`src/rtl/transfer_unit_if.sv`:
```
// rtl/transfer_unit_if.sv - data-memory port between transfer_unit (master) and memory (slave)
interface transfer_unit_if;
  logic [7:0] mem_addr;
  logic [7:0] mem_wdata;
  logic [7:0] mem_rdata;
  logic       mem_we;
  logic       mem_req;
  logic       mem_ack;

  modport master (
    output mem_addr, mem_wdata, mem_we, mem_req,
    input  mem_rdata, mem_ack
  );

  modport slave (
    input  mem_addr, mem_wdata, mem_we, mem_req,
    output mem_rdata, mem_ack
  );
endinterface

```
`src/rtl/transfer_unit.sv`:
```
// rtl/transfer_unit.sv - Edulent register-transfer executor for the control unit's transfer micro-commands
// `EDULENT_MEM_HANDSHAKE_EN selects the req/ack memory FSM; otherwise memory is single-cycle, async read.
module transfer_unit #(
  parameter logic [7:0] PC_RESET = 8'h00,
  parameter logic [7:0] SP_RESET = 8'hFF
) (
  input  logic            i_clk,
  input  logic            i_rstn,
  input  logic [3:0]      i_transfer_cmd,
  input  logic            i_sel_ap,
  input  logic            i_inc_pc,
  input  logic [1:0]      i_inc_dec_sp,
  input  logic [7:0]      i_alu_result,
  input  logic [7:0]      i_in_data,
  transfer_unit_if.master mem,
  output logic [7:0]      o_opcode,
  output logic [7:0]      o_a,
  output logic [7:0]      o_ap,
  output logic [7:0]      o_pc,
  output logic [7:0]      o_sp,
  output logic [7:0]      o_out_data,
  output logic            o_out_valid,
  output logic            o_busy
);
  logic [7:0] pc, sp, ma, md, ir, a, ap, out_data;
  logic       out_valid;
  logic       accept;
  logic       rd_done;
  logic [3:0] cmd;
  logic [1:0] sp_step;

`ifdef EDULENT_MEM_HANDSHAKE_EN
  typedef enum logic [1:0] {IDLE, RD_WAIT, WR_WAIT} mem_state_t;
  mem_state_t state, state_nxt;

  always_ff @(posedge i_clk or negedge i_rstn) begin
    if (!i_rstn) state <= IDLE;
    else         state <= state_nxt;
  end

  always_comb begin
    state_nxt = state;
    rd_done   = 1'b0;
    case (state)
      IDLE: begin
        if (i_transfer_cmd == 4'h2)      state_nxt = RD_WAIT;
        else if (i_transfer_cmd == 4'h9) state_nxt = WR_WAIT;
      end
      RD_WAIT: begin
        if (mem.mem_ack) begin
          state_nxt = IDLE;
          rd_done   = 1'b1;
        end
      end
      WR_WAIT: if (mem.mem_ack) state_nxt = IDLE;
      default: state_nxt = IDLE;
    endcase
  end

  // req/we decode straight from the state flops, so reset drops them without waiting for a clock
  assign accept      = (state == IDLE);
  assign mem.mem_req = (state != IDLE);
  assign mem.mem_we  = (state == WR_WAIT);
  assign o_busy      = ~accept;
`else
  logic unused_ack;
  assign unused_ack  = mem.mem_ack;
  assign accept      = 1'b1;
  assign rd_done     = (i_transfer_cmd == 4'h2);
  assign mem.mem_we  = (i_transfer_cmd == 4'h9);
  assign mem.mem_req = mem.mem_we;
  assign o_busy      = 1'b0;
`endif

  // an access in flight freezes MA/MD, so commands and SP steps are masked; PC increments still land
  assign cmd     = accept ? i_transfer_cmd : 4'h0;
  assign sp_step = accept ? i_inc_dec_sp : 2'b00;

  always_ff @(posedge i_clk or negedge i_rstn) begin
    if (!i_rstn) begin
      pc        <= PC_RESET;
      sp        <= SP_RESET;
      ma        <= 8'h00;
      md        <= 8'h00;
      ir        <= 8'h00;
      a         <= 8'h00;
      ap        <= 8'h00;
      out_data  <= 8'h00;
      out_valid <= 1'b0;
    end else begin
      if (i_inc_pc) pc <= pc + 8'd1;
      case (cmd)
        4'h1: ma <= pc;
        4'h3: ir <= md;
        4'h4: ma <= md;
        4'h5: if (i_sel_ap) ap <= md; else a <= md;
        4'h6: ma <= ap;
        4'h7: ma <= sp;
        4'h8: md <= i_sel_ap ? ap : a;
        4'hA: if (i_sel_ap) ap <= i_alu_result; else a <= i_alu_result;
        4'hB: pc <= md;
        4'hC: a <= i_in_data;
        4'hD: out_data <= a;
        4'hE: pc <= ap;
        4'hF: md <= pc;
        default: ;
      endcase
      if (rd_done) md <= mem.mem_rdata;
      case (sp_step)
        2'b01:   sp <= sp + 8'd1;
        2'b10:   sp <= sp - 8'd1;
        default: ;
      endcase
      out_valid <= (cmd == 4'hD);
    end
  end

  assign mem.mem_addr  = ma;
  assign mem.mem_wdata = md;
  assign o_opcode      = ir;
  assign o_a           = a;
  assign o_ap          = ap;
  assign o_pc          = pc;
  assign o_sp          = sp;
  assign o_out_data    = out_data;
  assign o_out_valid   = out_valid;
endmodule
```
`src/flat_wrapper.sv`:
```
// flat-port wrapper written by rule: the top's interface ports become plain ports
module transfer_unit_flat 
#(
  parameter logic [7:0] PC_RESET = 8'h00,
  parameter logic [7:0] SP_RESET = 8'hFF
)
  (i_clk, i_rstn, i_transfer_cmd, i_sel_ap, i_inc_pc, i_inc_dec_sp, i_alu_result, i_in_data, o_opcode, o_a, o_ap, o_pc, o_sp, o_out_data, o_out_valid, o_busy, mem_mem_addr, mem_mem_wdata, mem_mem_we, mem_mem_req, mem_mem_rdata, mem_mem_ack);
  transfer_unit_if mem_i ();
  input  logic i_clk;
  input  logic i_rstn;
  input  logic [3:0] i_transfer_cmd;
  input  logic i_sel_ap;
  input  logic i_inc_pc;
  input  logic [1:0] i_inc_dec_sp;
  input  logic [7:0] i_alu_result;
  input  logic [7:0] i_in_data;
  output logic [7:0] o_opcode;
  output logic [7:0] o_a;
  output logic [7:0] o_ap;
  output logic [7:0] o_pc;
  output logic [7:0] o_sp;
  output logic [7:0] o_out_data;
  output logic o_out_valid;
  output logic o_busy;
  output wire logic [$bits(mem_i.mem_addr)-1:0] mem_mem_addr;
  output wire logic [$bits(mem_i.mem_wdata)-1:0] mem_mem_wdata;
  output wire logic [$bits(mem_i.mem_we)-1:0] mem_mem_we;
  output wire logic [$bits(mem_i.mem_req)-1:0] mem_mem_req;
  input wire logic [$bits(mem_i.mem_rdata)-1:0] mem_mem_rdata;
  input wire logic [$bits(mem_i.mem_ack)-1:0] mem_mem_ack;
  assign mem_mem_addr = mem_i.mem_addr;
  assign mem_mem_wdata = mem_i.mem_wdata;
  assign mem_mem_we = mem_i.mem_we;
  assign mem_mem_req = mem_i.mem_req;
  assign mem_i.mem_rdata = mem_mem_rdata;
  assign mem_i.mem_ack = mem_mem_ack;
  transfer_unit #(.PC_RESET(PC_RESET), .SP_RESET(SP_RESET)) u_core (.i_clk(i_clk), .i_rstn(i_rstn), .i_transfer_cmd(i_transfer_cmd), .i_sel_ap(i_sel_ap), .i_inc_pc(i_inc_pc), .i_inc_dec_sp(i_inc_dec_sp), .i_alu_result(i_alu_result), .i_in_data(i_in_data), .mem(mem_i), .o_opcode(o_opcode), .o_a(o_a), .o_ap(o_ap), .o_pc(o_pc), .o_sp(o_sp), .o_out_data(o_out_data), .o_out_valid(o_out_valid), .o_busy(o_busy));
endmodule
```
`config.mk`:
```
export PLATFORM = asap7
export DESIGN_NAME = transfer_unit_flat
export DESIGN_NICKNAME = d
export VERILOG_FILES = /design/src/rtl/transfer_unit_if.sv /design/src/rtl/transfer_unit.sv /design/src/flat_wrapper.sv
export SDC_FILE = /design/constraint.sdc
export NUM_CORES = 1
export LEC_CHECK = 0
export ABC_CLOCK_PERIOD_IN_PS = 550
export BUFFER_PORTS_ARGS = -buffer_cell BUFx2_ASAP7_75t_R
export CORE_UTILIZATION = 45
export CORNER = TC
export DETAILED_ROUTE_END_ITERATION = 6
export PLACE_DENSITY = 0.71
export SLEW_MARGIN = 25
export SYNTH_ARGS = -nofsm -noshare
export SYNTH_HDL_FRONTEND = slang
export SYNTH_SLANG_ARGS = --single-unit
```
`constraint.sdc`:
```
# times in ps, capacitances in fF
create_clock -name i_clk -period 550 [get_ports i_clk]
set_input_delay 27.5 -clock i_clk [delete_from_list [all_inputs] [get_ports i_clk]]
set_output_delay 27.5 -clock i_clk [all_outputs]
set_load 5 [all_outputs]
```
==> impl_metrics.json <==
{
  "p_comb_share_pct": 45.6,
  "pwr-share-seq_pct": 37.5,
  "cts_tree": "done",
  "vdd_drop_max_mv": 2.98,
  "finalMaxSlewViolations": 0,
  "clockBufferDepth": 2,
  "dpl.hpwl_mm": 1.10,
  "netlist_instances": 458,
  "start_kind": "register",
  "die_area_um2": 186,
  "p_leak_nw": 51.0,
  "critical_path_arrival_ps": 344,
  "rsz0062_at_grt": "false",
  "endpoint_kind": "register",
  "synth_area_leaders": "DFFASRHQNx1 (40%), AO21x1 (5.4%), INVx1 (5.4%), OA21x2 (4.7%), NAND2x1 (4.6%)",
  "io_buffers": 100,
  "wirelength_mm": 1.45,
  "p_int_mw": 0.396,
  "hp-class": "primary input to async pin",
  "drc": 0,
  "core_area_um2": 132,
  "place.gp.congestion": 0.582,
  "area_growth_pct": 21.3,
  "cp_slowest_stage_delay_ps": 83,
  "fin_crit_sh_pct": 54.3,
  "initial_core_util_pct": 46.4,
  "power.clock.fraction_pct": 16.8,
  "worst_pin_slew_ps": 146,
  "syn_area_per_cell_um2": 0.134,
  "grt_max_degree": 34,
  "synth_seq_cells": 65,
  "rr_startpoint": "u_core.o_sp[0]$_DFFE_PN1P_",
  "grt_pass1_wl_mm": 2.22,
  "critPathLaunch": "u_core.o_sp[0]$_DFFE_PN1P_",
  "whs_ps": 2.03,
  "critPathKind": "register to register",
  "crit_path_cell_trace": "INVx1 -> FAx1 -> OR4x1 -> OR3x1 -> AO21x1 -> XNOR2x2",
  "hold_viol_final": 0,
  "synth_top_area_share_pct": 40.3,
  "wire_per_inst_um": 2.06,
  "synth.largest_area_cell": "DFFASRHQNx1",
  "ant_nets": 0,
  "final_common_cell": "BUFx2",
  "cts_setup_buffers": 0,
  "cts_resized": 0,
  "num_vias": 4807,
  "crit_family": "flip-flops",
  "yosys_warnings": 1,
  "grt_pass1_vias": 4466,
  "rows": 42,
  "insertion_delay_ps": 64,
  "path_buf_inv": 1,
  "swShare_pct": 43.1,
  "grt-ovfl-total": 0,
  "clk_root_buffer_cell": "BUFx4",
  "final_cell_mix": "BUFx2 (110), INVx1 (76), DFFASRHQNx1 (65), TIEHIx1 (65), AO21x1 (38)",
  "final_util_pct": 56.3,
  "diodes": 0,
  "slew_headroom_pct": 54.2,
  "cts.sink_count": 65,
  "synth_area_um2": 61.1,
  "slowest_stage": "DFFASRHQNx1",
  "htree_levels": 3,
  "drt_iter0_drc": 129,
  "via_per_inst": 6.82,
  "path_clk_slew_ps": 22,
  "dr.pass1.iters": 3,
  "p_switching_mw": 0.300,
  "ys_types": 37,
  "timing.final.crit_period_ps": 299,
  "cts_made_buffers": 9,
  "setup_violations": 0,
  "grt_usage_pct": 9.70,
  "die_width_um": 13.7,
  "layout.nets": 652,
  "fp.dieH_um": 13.7,
  "cp.required_ps": 595,
  "nFillCells": 744,
  "drive_gt1_share_pct": 36.2,
  "drv_cap": 0,
  "outcome": "completed",
  "clock_skew_ps": 4.10,
  "powerDensity_nw_per_um2": 9380,
  "cp_max_fo": 7,
  "fmax_ghz": 3.35,
  "fin_setup_tns_ps": 0,
  "yosysSeqAreaShare_pct": 40.3,
  "ios": 103
}
[stage by stage]
step	std cells	setup slack, ps	power [mW]	cell area, µm²
CTS	705	252	0.698	74.2
global route	705	241	0.718	74.2
finish	705	251	0.696	74.2
detailed placement	679	202	0.581	71.4
floorplan	522	247	0.495	63.9
global placement	679	207	0.579	71.4
[cell usage after synthesis, drive strengths merged]
cell type,n
INV,78
DFFASRHQN,65
AO21,38
NAND2,32
BUF,29
OA21,28
AND2,24
OR3,21
OA211,17
AO22,15
NOR2,15
OAI21,14
AOI21,11
OR2,9
AO221,8
XNOR2,8
AND4,7
AOI221,7
OR4,5
AND3,4
OA222,4
AOI22,3
OA22,3
OR5,3
AO32,2
NAND3,2
AND5,1
FA,1
OAI22,1
TIEHI,1
TIELO,1
XOR2,1
[power by group through the flow]
stage,Sequential (mW),Clock (mW),Combinational [mW]
floorplan,0.239,0,0.256
global route,0.265,0.122,0.331
finish,0.261,0.117,0.318
global placement,0.263,0,0.315
CTS,0.261,0.118,0.319
detailed placement,0.264,0,0.317
[layer usage]
| layer | track usage, % | routed length [µm] |
|---|---|---|
| M3 | 18.2 | 677 |
| M2 | 22.1 | 538 |
| M6 | 0 | 0 |
| M4 | 4.44 | 172 |
| M5 | 3.18 | 65 |
| M7 | 0 | 0 |
[layout make-up]
| cell class | count | area (µm²) | share of cell area (%) |
|---|---|---|---|
| clock buffers | 14 | 1.88 | 2.54 |
| clock inverters | 2 | 0.175 | 0.236 |
| inverters | 78 | 3.47 | 4.68 |
| multi-input cells | 284 | 30.5 | 41.1 |
| flip-flops and latches | 65 | 24.6 | 33.2 |
| well taps | 84 | 2.45 | 3.30 |
| tie cells | 66 | 2.89 | 3.89 |
| repair buffers | 112 | 8.19 | 11.0 |
[registers in the layout, summed over array words and instances (netlist names)]
register,count
u_core.mem.mem_addr,8
u_core.o_pc,8
u_core.o_ap,8
u_core.o_a,8
u_core.o_out_valid,1
u_core.o_sp,8
u_core.mem.mem_wdata,8
u_core.o_opcode,8
u_core.o_out_data,8
[logic make-up (layout without fill, tap and decap cells)]
kind of cell	count (synthesis)	in the layout	share of synthesized area [%]
simple gates	123	123	18.3
other cells	2	66	0.143
fa+ha+maj	1	1	0.334
compound gates	151	151	28.8
buf+inv	107	206	9.75
xor+xnor	9	9	2.36
flops	65	65	40.3
[worst paths after layout]
| kind | end | slack [ps] | cells after the start |
|---|---|---|---|
| max | u_core.o_sp[6]$_DFFE_PN1P_ | 251 | 6 |
| min reg2reg | u_core.mem.mem_addr[6]$_DFFE_PN0P_ | 69 | 2 |
| min in group i_clk | u_core.o_ap[4]$_DFFE_PN0P_ | 6 | 4 |
| min | u_core.mem.mem_addr[0]$_DFFE_PN0P_ | 2 | 2 |
| max in group asynchronous | u_core.o_sp[1]$_DFFE_PN1P_ | 406 | 3 |
| max reg2reg | u_core.o_sp[6]$_DFFE_PN1P_ | 251 | 6 |
[timing repair]
| action | CTS | global route |
|---|---|---|
| endpoints found under the setup margin | 0 | 0 |
| hold buffers | 10 | 0 |
| endpoints found under the hold margin | 41 | 0 |
No activity file was read; power rests on OpenSTA's default activity.
